$ cat config.mk
export PLATFORM = asap7
export DESIGN_NAME = address_clock_seq
export DESIGN_NICKNAME = d
export VERILOG_FILES = /design/src/rtl/address_clock_seq.sv
export SDC_FILE = /design/constraint.sdc
export NUM_CORES = 1
export LEC_CHECK = 0
export ABC_AREA = 1
export BUFFER_PORTS_ARGS = -buffer_cell BUFx3_ASAP7_75t_R
export CORE_MARGIN = 1.5
export CORE_UTILIZATION = 35
export CORNER = BC
export DETAILED_ROUTE_END_ITERATION = 16
export PLACE_DENSITY = 0.66
export SKIP_LAST_GASP = 1
export SYNTH_ARGS = -nofsm -noshare
export SYNTH_HDL_FRONTEND = slang
export SYNTH_SLANG_ARGS = --single-unit
$ cat constraint.sdc
# times in ps, capacitances in fF
create_clock -name clk -period 350 [get_ports clk]
set_input_delay 87.5 -clock clk [delete_from_list [all_inputs] [get_ports clk]]
set_output_delay 87.5 -clock clk [all_outputs]
set_load 1 [all_outputs]
$ cat src/rtl/address_clock_seq.sv
// Address/clock block between the port logic and the bitcell array decoders: captures port
// enables/addresses, predecodes them into strobe-gated one-hot groups and sequences the strobe.
module address_clock_seq #(
    parameter int NRD     = 2,
    parameter int NWR     = 1,
    parameter int AW      = 6,
    parameter int GENMODE = 0,
    parameter int DW      = 4,
    localparam int PDW    = 2 + 4 * ((AW - 1) / 2) + 2 * ((AW - 1) % 2)
) (
    input  logic               clk,
    input  logic               reset_n,
    input  logic               req,
    output logic               ready,
    input  logic [NRD-1:0]     rd_enb,
    input  logic [NRD*AW-1:0]  rd_adr,
    input  logic [NWR-1:0]     wr_enb,
    input  logic [NWR*AW-1:0]  wr_adr,
    input  logic [DW-1:0]      cfg_dly,
    input  logic [DW-1:0]      cfg_wid,
    output logic               strobe,
    output logic [NRD*PDW-1:0] rd_pd,
    output logic [NWR*PDW-1:0] wr_pd,
    output logic               done,
    output logic               coll
);
    localparam int             NPAIR    = (AW - 1) / 2;
    localparam bit             HAS_TAIL = ((AW - 1) % 2) != 0;
    localparam logic [PDW-1:0] PD_ONE   = PDW'(1);

    // Line order per port, LSB first: na0, a0; then for each pair (a[k], a[k+1])
    // na_na, na_a, a_na, a_a with a[k] as the first letter; then na, a for a leftover top bit.
    function automatic logic [PDW-1:0] predecode(input logic [AW-1:0] a);
        logic [PDW-1:0] pd;
        logic [AW-1:0]  s;
        int             idx;
        pd = PD_ONE << int'(a[0]);
        for (int g = 0; g < NPAIR; g++) begin
            s   = a >> (1 + 2 * g);
            idx = 2 + 4 * g + 2 * int'(s[0]) + int'(s[1]);
            pd  = pd | (PD_ONE << idx);
        end
        if (HAS_TAIL) begin
            pd = pd | (PD_ONE << (PDW - 2 + int'(a[AW-1])));
        end
        return pd;
    endfunction

    logic              capture;
    logic              coll_d;
    logic              coll_clr;
    logic [NRD-1:0]    rd_enb_q;
    logic [NRD*AW-1:0] rd_adr_q;
    logic [NWR-1:0]    wr_enb_q;
    logic [NWR*AW-1:0] wr_adr_q;
    logic              coll_q;
    logic [NRD*NWR-1:0] match;

    assign capture = req && ready;

    for (genvar r = 0; r < NRD; r++) begin : g_match_rd
        for (genvar w = 0; w < NWR; w++) begin : g_match_wr
            assign match[r*NWR + w] = rd_enb[r] && wr_enb[w] &&
                                      (rd_adr[r*AW +: AW] == wr_adr[w*AW +: AW]);
        end
    end
    assign coll_d = |match;

    always_ff @(posedge clk) begin
        // NOTE: state registers use non-blocking assignments so every flop samples pre-edge values.
        if (!reset_n) begin
            rd_enb_q <= '0;
            rd_adr_q <= '0;
            wr_enb_q <= '0;
            wr_adr_q <= '0;
            coll_q   <= 1'b0;
        end else if (capture) begin
            rd_enb_q <= rd_enb;
            rd_adr_q <= rd_adr;
            wr_enb_q <= wr_enb;
            wr_adr_q <= wr_adr;
            coll_q   <= coll_d;
        end else if (coll_clr) begin
            coll_q   <= 1'b0;
        end
    end

    assign coll = coll_q;

    for (genvar p = 0; p < NRD; p++) begin : g_rd_pd
        assign rd_pd[p*PDW +: PDW] = (rd_enb_q[p] && strobe) ? predecode(rd_adr_q[p*AW +: AW]) : '0;
    end
    for (genvar p = 0; p < NWR; p++) begin : g_wr_pd
        assign wr_pd[p*PDW +: PDW] = (wr_enb_q[p] && strobe) ? predecode(wr_adr_q[p*AW +: AW]) : '0;
    end

    if (GENMODE == 0) begin : g_nodelay
        logic strobe_q;
        logic unused_cfg;

        always_ff @(posedge clk) begin
            if (!reset_n) begin
                strobe_q <= 1'b0;
            end else begin
                strobe_q <= req;
            end
        end

        assign ready      = 1'b1;
        assign strobe     = strobe_q;
        assign done       = strobe_q;
        assign coll_clr   = 1'b0;
        assign unused_cfg = ^{cfg_dly, cfg_wid};
    end else begin : g_delay
        typedef enum logic [1:0] {IDLE, SETUP, STRB, HOLD} state_t;

        state_t        state_q, state_d;
        logic [DW-1:0] cnt_q, cnt_d;
        logic [DW-1:0] wid_q;
        logic [DW-1:0] wid_in;

        // A zero width still produces a one-cycle strobe.
        assign wid_in = (cfg_wid == '0) ? DW'(1) : cfg_wid;

        always_ff @(posedge clk) begin
            if (!reset_n) begin
                state_q <= IDLE;
                cnt_q   <= '0;
                wid_q   <= '0;
            end else begin
                state_q <= state_d;
                cnt_q   <= cnt_d;
                if (capture) begin
                    wid_q <= wid_in;
                end
            end
        end

        always_comb begin
            // NOTE: every output gets a default first so no path through the case infers a latch.
            state_d = state_q;
            cnt_d   = cnt_q;
            ready   = 1'b0;
            strobe  = 1'b0;
            done    = 1'b0;
            case (state_q)
                IDLE: begin
                    ready = 1'b1;
                    if (req) begin
                        if (cfg_dly == '0) begin
                            state_d = STRB;
                            cnt_d   = wid_in;
                        end else begin
                            state_d = SETUP;
                            cnt_d   = cfg_dly;
                        end
                    end
                end
                SETUP: begin
                    if (cnt_q <= DW'(1)) begin
                        state_d = STRB;
                        cnt_d   = wid_q;
                    end else begin
                        cnt_d   = cnt_q - DW'(1);
                    end
                end
                STRB: begin
                    strobe = 1'b1;
                    if (cnt_q <= DW'(1)) begin
                        state_d = HOLD;
                    end else begin
                        cnt_d   = cnt_q - DW'(1);
                    end
                end
                HOLD: begin
                    done    = 1'b1;
                    state_d = IDLE;
                end
                default: state_d = IDLE;
            endcase
        end

        assign coll_clr = (state_q == HOLD);
    end

endmodule

# After elaboration in Yosys (flattened, before gate mapping)
# Cells that the tools add are included.
# word_totals
ff_bits	23
out_inout_bits	40
# classes
n_addsub	15
eq_ne	2
shifts	12
muxes	4
bitwise_logic	9
reduce_logical	8
# ops
op	n
$or A12 B12 Y12	9
$shl A1 B5 Y12 const A	6
$mux W12	3
$shl A1 B1 Y12 const A	3
$shl A1 B4 Y12 const A	3
$add A4 B1 Y5	3
$add A4 B1 Y5 const A	3
$add A3 B1 Y4	3
$add A3 B2 Y4 const A	3
$eq A6 B6 Y1	2
$add A2 B2 Y3 const A	3
$logic_and A1 B1 Y1	7
$reduce_or A2 Y1	1
$mux W1	1

# Longest topological paths before layout
# Gate-level depths: netlist of run 1.
# depth
depth_word	7
mapped_depth	6

# Worst setup path before layout of run 1
# OpenSTA, ideal clock, no wires.
# synth_timing
path_kind	reg2out
start	reg g_nodelay.strobe_q (netlist: done)
end	out rd_pd[0]
t_arrival_ps	99.3
path_slack_ps	163.2
stages_incl_launch_ff	4
path_buffers	1
path_cell_list	DFFHQNx1 > NOR2x1 > BUFx3 > AND2x2
# synth_between
elab_chain_len	2
# synth_lines
element	line	text
from (decl)	98	logic strobe_q;
from (signal assigned)	105	strobe_q <= req;
$logic_and A1 B1 Y1	91	assign rd_pd[p*PDW +: PDW] = (rd_enb_q[p] && strobe) ? predecode(rd_adr_q[p*AW +: AW]) : '0;
$mux W12	91	
to (decl)	22	output logic [NRD*PDW-1:0] rd_pd,
# Every way passes these cells.

# Worst setup path after layout of run 1
# layout_timing
start	reg g_nodelay.strobe_q (netlist: done)
end	out rd_pd[10]
# The elaborated chain is that of the path after synthesis.

==> results of run 1 <==
==> cell usage after synthesis <==
| library cell | instances | area share |
|---|---|---|
| OA21x2 | 36 | 0.18 |
| AND3x1 | 25 | 0.11 |
| INVx1 | 25 | 0.054 |
| DFFHQNx1 | 23 | 0.33 |
| AND2x2 | 14 | 0.060 |
| NAND2x1 | 12 | 0.052 |
| BUFx3 | 8 | 0.035 |
| XNOR2x1 | 7 | 0.060 |
| NOR2x1 | 5 | 0.022 |
| AOI21x1 | 3 | 0.017 |
| OA211x2 | 3 | 0.017 |
| BUFx2 | 2 | 0.0072 |
| OAI21x1 | 2 | 0.012 |
| XOR2x2 | 2 | 0.016 |
| BUFx6f | 1 | 0.0072 |
| INVx2 | 1 | 0.0029 |
| NAND3x1 | 1 | 0.0079 |
| NOR3x1 | 1 | 0.0079 |
| TIEHIx1 | 1 | 0.0022 |
==> power breakdown <==
group          switching (W)  internal [W]
clock network      0.0000315     0.0000311
logic              0.0000257     0.0000308
registers         0.00000507      0.000105
total              0.0000622      0.000167
==> logic make-up after synthesis <==
family          Yosys count
simple gates             58
buf+inv                  37
other cells               1
flops                    23
compound gates           44
xor+xnor                  9
==> per-layer routing <==
| layer | global-route usage | vias up |
|---|---|---|
| M5 | 0.03207 | 0 |
| M7 | 0 | - |
| M4 | 0.02921 | 32 |
| M1 | - | 654 |
| M3 | 0.08598 | 113 |
| M6 | 0 | 0 |
| M2 | 0.1099 | 778 |
==> how the worst max path moves through the flow <==
stage	to	slack [ps]	start
after floorplan	rd_pd[0]	163	done
after global placement	rd_pd[11]	138	done
after detailed placement	rd_pd[10]	137	done
after CTS	rd_pd[10]	93	done
after global routing	rd_pd[10]	86	done
final	rd_pd[10]	92	done
==> critical path: stages (launching register included) <==
cell and delay [ps]:
DFFHQNx1 54, NOR2x1 36, AND2x2 27, BUFx3 13
==> layout make-up <==
cell class	instances	area, um^2	share of cell area
Multi-Input combinational cell	111	11.37	0.4255
Sequential cell	23	6.707	0.2510
Timing Repair Buffer	62	5.424	0.2029
Tap cell	54	1.575	0.05892
Inverter	26	1.152	0.04310
Clock buffer	4	0.4520	0.01691
Tie cell	1	0.04374	0.001637
==> flip-flops by register name (all words and copies together) (netlist names) <==
signal    cells
rd_adr_q     12
wr_enb_q      1
done          1
wr_adr_q      6
rd_enb_q      2
coll          1
==> through the flow <==
step	instance area, um^2	total power, W	util	hold slack, ps	std cells
after floorplan	20.27	0.0001536	-	46.20	172
after global placement	26.27	0.0001701	0.4767	46.93	277
after detailed placement	26.27	0.0001703	0.4767	47.13	277
after CTS	26.73	0.0002311	0.4849	48.49	281
after global routing	26.73	0.0002358	0.4849	51.21	281
final	26.73	0.0002292	0.4849	48.54	281
==> results.cfg, run 1 <==
[worst_setup_path]
cp.arrival_ps = 170
crit-reg2reg-capture = rd_adr_q[8]
crit_type = reg -> out
required_ps = 263
ff2ff_setup_slack_ps = 250
endpoint_kind = output port
r2r_cells = 3
reg2reg_from = rd_adr_q[8]
cp_max_fo = 12
critPathLaunchType = flop

[layout]
n_antenna_cell = 0
final_cell_mix = 62 x BUFx3, 36 x OA21x2, 25 x INVx1, 25 x AND3x1, 23 x DFFHQNx1
nFillCells = 293
drive_gt1_frac = 0.5374
nets = 260
final_common_cell = BUFx3
syn_to_final_growth_pct = 31.87

[floorplanning]
die_h_um = 10.61
row_count = 27
initial_core_util = 0.3677
core-area_um2 = 55.11
boundaryPins = 72
dieArea_um2 = 112.6
die_width_um = 10.61

[yosys]
synthDistinctLibCells = 19
ys_ff_latch = 23
postSynthCellCount = 172
yosys_warnings = 1
synth_comb_area_leader = simple AND/OR/NAND/NOR gates
ys_seq_area_frac = 0.3309
synth-simple-area-share = 0.2576
synthAdderAreaFrac = 0
synth_compound_area_frac = 0.2273
syn_area_um2 = 20.27
synth-xor-area-share = 0.07626
synth_fp_nets = 204
avgSynthCellArea_um2 = 0.1178

[cts]
post_cts_resized = 0
cts.sinks = 23
post-cts-setup-buffer-count = 0
htree_num_levels = 1
clock_latency_ps = 37
hold_buffers = 0
cts_buffer_depth = 2
clk_pin_slew_ps = 31
cts-root-buf = BUFx2
cts_tree = built
cts_buffers = 3

[timing]
min_period_ps = 257.7
slew_headroom = 0.7795
skew_ps = 0
fin_ws_ps = 92.30
worst_pin_slew_ps = 70.56
rsz0062_at_grt = no
fin_crit_sh = 0.7363
finalMaxSlewViolations = 0
hold_viol = 0
fin_setup_tns_ps = 0
timing.fmax_mhz = 3880
finalSetupViolCount = 0

[routing]
routed-via-count = 1577
viasPerCell = 5.612
drtIter0Drc = 34
wl_m4_um = 57
top_layer_used = M5
drc = 0
drt-m2-wl_um = 181
wl_m3_um = 189
wl_um = 469
ant_nets = 0
avgRoutedWirePerCell_um = 1.669
first_pass_iters = 3

[global_routing]
grt_pass1_vias = 1558
grt_max_degree = 26
grt_pass1_wl_um = 739
grt_overflow = 0
track_usage = 0.05181

[run]
cap_violations = 0

[place]
numPortBuffers = 62
hpwl_um = 367.8
pre_cts_slack_ps = 137.0
gp_congestion = 0.5143

[hold_path]
hold_path_depth = 3
hp-start = coll
hp-class = reg -> reg
hold_end = coll

[power]
ir_worst_vdd_mv = 1.813
leakagePower_nw = 17.84
p_per_area_mw_per_mm2 = 8577

[run_status]
status = completed
Note: power is estimated with default switching activity, not from simulation.
==> run 2, diff against run 1 <==
--- a/config.mk
+++ b/config.mk
@@ -5,7 +5,7 @@
 export SDC_FILE = /design/constraint.sdc
 export NUM_CORES = 1
 export LEC_CHECK = 0
-export ABC_AREA = 1
+export ABC_AREA = 0
 export BUFFER_PORTS_ARGS = -buffer_cell BUFx3_ASAP7_75t_R
 export CORE_MARGIN = 1.5
 export CORE_UTILIZATION = 35
==> constraint.sdc (replaced) <==
# times in ps, capacitances in fF
create_clock -name clk -period 267 [get_ports clk]
set_input_delay 66.75 -clock clk [delete_from_list [all_inputs] [get_ports clk]]
set_output_delay 66.75 -clock clk [all_outputs]
set_load 1 [all_outputs]
==> results.cfg, run 2 <==
[cts]
clk_pin_slew_ps = 31
cts_buffer_depth = 2
cts_buffers = 3
htree_num_levels = 1
cts.sinks = 23
cts_tree = built
cts-root-buf = BUFx2
post-cts-setup-buffer-count = 0
hold_buffers = 0
clock_latency_ps = 36

[yosys]
avgSynthCellArea_um2 = 0.1194
ys_seq_area_frac = 0.3490
async_flop_share = 0
synthTopCellsByArea = DFFHQNx1 35%, OA211x2 13%, NAND2x1 9.6%
yosys_warnings = 1
postSynthCellCount = 161
synth_most_common_cell = INVx1
synth_fp_nets = 193
ys_ff_latch = 23
syn_area_um2 = 19.22
synthTopCellsByCount = 27 x INVx1, 23 x DFFHQNx1, 22 x OA211x2, 21 x NAND2x1, 20 x AND3x1
synthDistinctLibCells = 16
synth_top_area_frac = 0.3490
ys.flop_type = DFFHQNx1
yosys.area.top_type = DFFHQNx1

[floorplanning]
initial_core_util = 0.3727
row_count = 26
core-area_um2 = 51.55
die_h_um = 10.41
dieArea_um2 = 108.3
die_width_um = 10.41
boundaryPins = 72

[timing]
worst_pin_slew_ps = 65.89
fin_setup_tns_ps = 0
fin_ws_ps = 22.75
fin_hold_ws_ps = 40.84
rsz0062_at_grt = no
timing.fmax_mhz = 4094
min_period_ps = 244.3
finalSetupViolCount = 0
finalMaxSlewViolations = 0
fin_crit_sh = 0.9148
slew_headroom = 0.7941
hold_viol = 0
skew_ps = 0

[layout]
reg.largest.list = rd_adr_q (12), wr_adr_q (6), rd_enb_q (2)
final_common_cell = BUFx3
n_antenna_cell = 0
design_area_um2 = 26.04
instances_no_fill = 271
multi_input_area_um2 = 10.53
regArea_um2 = 6.721
syn_to_final_growth_pct = 35.51
nFillCells = 324
largest_register_ffs = 12
nets = 252
top_register = rd_adr_q
final_cell_mix = 64 x BUFx3, 27 x INVx1, 22 x OA211x2, 22 x DFFHQNx1, 21 x NAND2x1
drive_gt1_frac = 0.4840

[global_routing]
grt_pass1_vias = 1461
grt_pass1_wl_um = 703
grt_overflow = 0
track_usage = 0.04980
grt_max_degree = 30

[routing]
wl_um = 446
drtIter0Drc = 49
avgRoutedWirePerCell_um = 1.646
routed-via-count = 1570
ant_nets = 0
first_pass_iters = 2
viasPerCell = 5.793
drc = 0

[power]
ir_worst_vdd_mv = 3.278
leakagePower_nw = 17.51
p_per_area_mw_per_mm2 = 11320

[place]
numPortBuffers = 62
gp_congestion = 0.5076
dp.cells = 267
pre_cts_slack_ps = 46.14
hpwl_um = 367
placed_area_um2 = 25.57

[hold_path]
hp-class = in -> reg
hp-start = req

[worst_setup_path]
required_ps = 200
crit_start = done
critPathLaunchType = flop
cp.arrival_ps = 178
crit_type = reg -> out
endpoint_kind = output port
cp_max_fo = 16
reg2reg_from = rd_enb_q[1]

[run_status]
status = completed

[run]
cap_violations = 0
[run 2: cell count changes after synthesis, sizes merged, moves of 6 or more]
cell | previous run | this run
OR3 | 0 | 6
AND2 | 14 | 7
OA211 | 3 | 22
OA21 | 36 | 0
OR4 | 0 | 6
NAND2 | 12 | 21
[run 2: kinds of logic after synthesis]
| group | count (synthesis) | share of synthesized area |
|---|---|---|
| xor+xnor | 12 | 0.1032 |
| buf+inv | 37 | 0.1009 |
| simple gates | 65 | 0.3035 |
| other cells | 1 | 0.002276 |
| flops | 23 | 0.3490 |
| compound gates | 23 | 0.1411 |
[run 2: metal layers]
| layer | global-route usage | vias up | share of wire | routed length, um |
|---|---|---|---|---|
| M1 | - | 643 | - | - |
| M2 | 0.1023 | 773 | 0.37 | 163 |
| M3 | 0.08249 | 105 | 0.41 | 182 |
| M4 | 0.02498 | 47 | 0.10 | 45 |
| M5 | 0.03834 | 2 | 0.12 | 54 |
| M6 | 0 | 0 | 0 | 0 |
| M7 | 0 | - | 0 | 0 |
[run 2: area by class of cell]
class | count | area share
clock buffer | 4 | 0.01736
inverter | 27 | 0.04535
multi-input combinational | 100 | 0.4043
sequential | 23 | 0.2581
tap | 52 | 0.05823
tie | 1 | 0.001680
timing repair buffer | 64 | 0.2150
[run 2: metrics by stage]
step,power [W],util
6_report,0.0002949,0.5051
5_1_grt,0.0003036,0.5051
3_3_place_gp,0.0002182,0.4960
3_5_place_dp,0.0002185,0.4960
2_1_floorplan,0.0001960,-
4_1_cts,0.0002961,0.5048
[run 2: where the power goes]
group | internal (W) | switching [W] | total (W)
combinational | 0.0000383 | 0.0000238 | 0.0000620
clock | 0.0000408 | 0.0000408 | 0.0000815
sequential | 0.000138 | 0.0000133 | 0.000151
[run 2: final timing paths]
check                 to  slack (ps)  depth (start not counted)
max            wr_pd[10]          23                          3
min                 done          41                          2
max reg2reg  rd_enb_q[1]         172                          2
min reg2reg         coll          54                          2
[run 2: repair_timing]
item	CTS	global route
setup endpoints to repair	0	24
hold endpoints to repair	0	0
gates resized for setup	0	1
[run 2: worst max-delay path: stages (launching register included)]
cell,delay (ps)
DFFHQNx2,69
NOR2x1,34
AND2x2,23
BUFx3,13
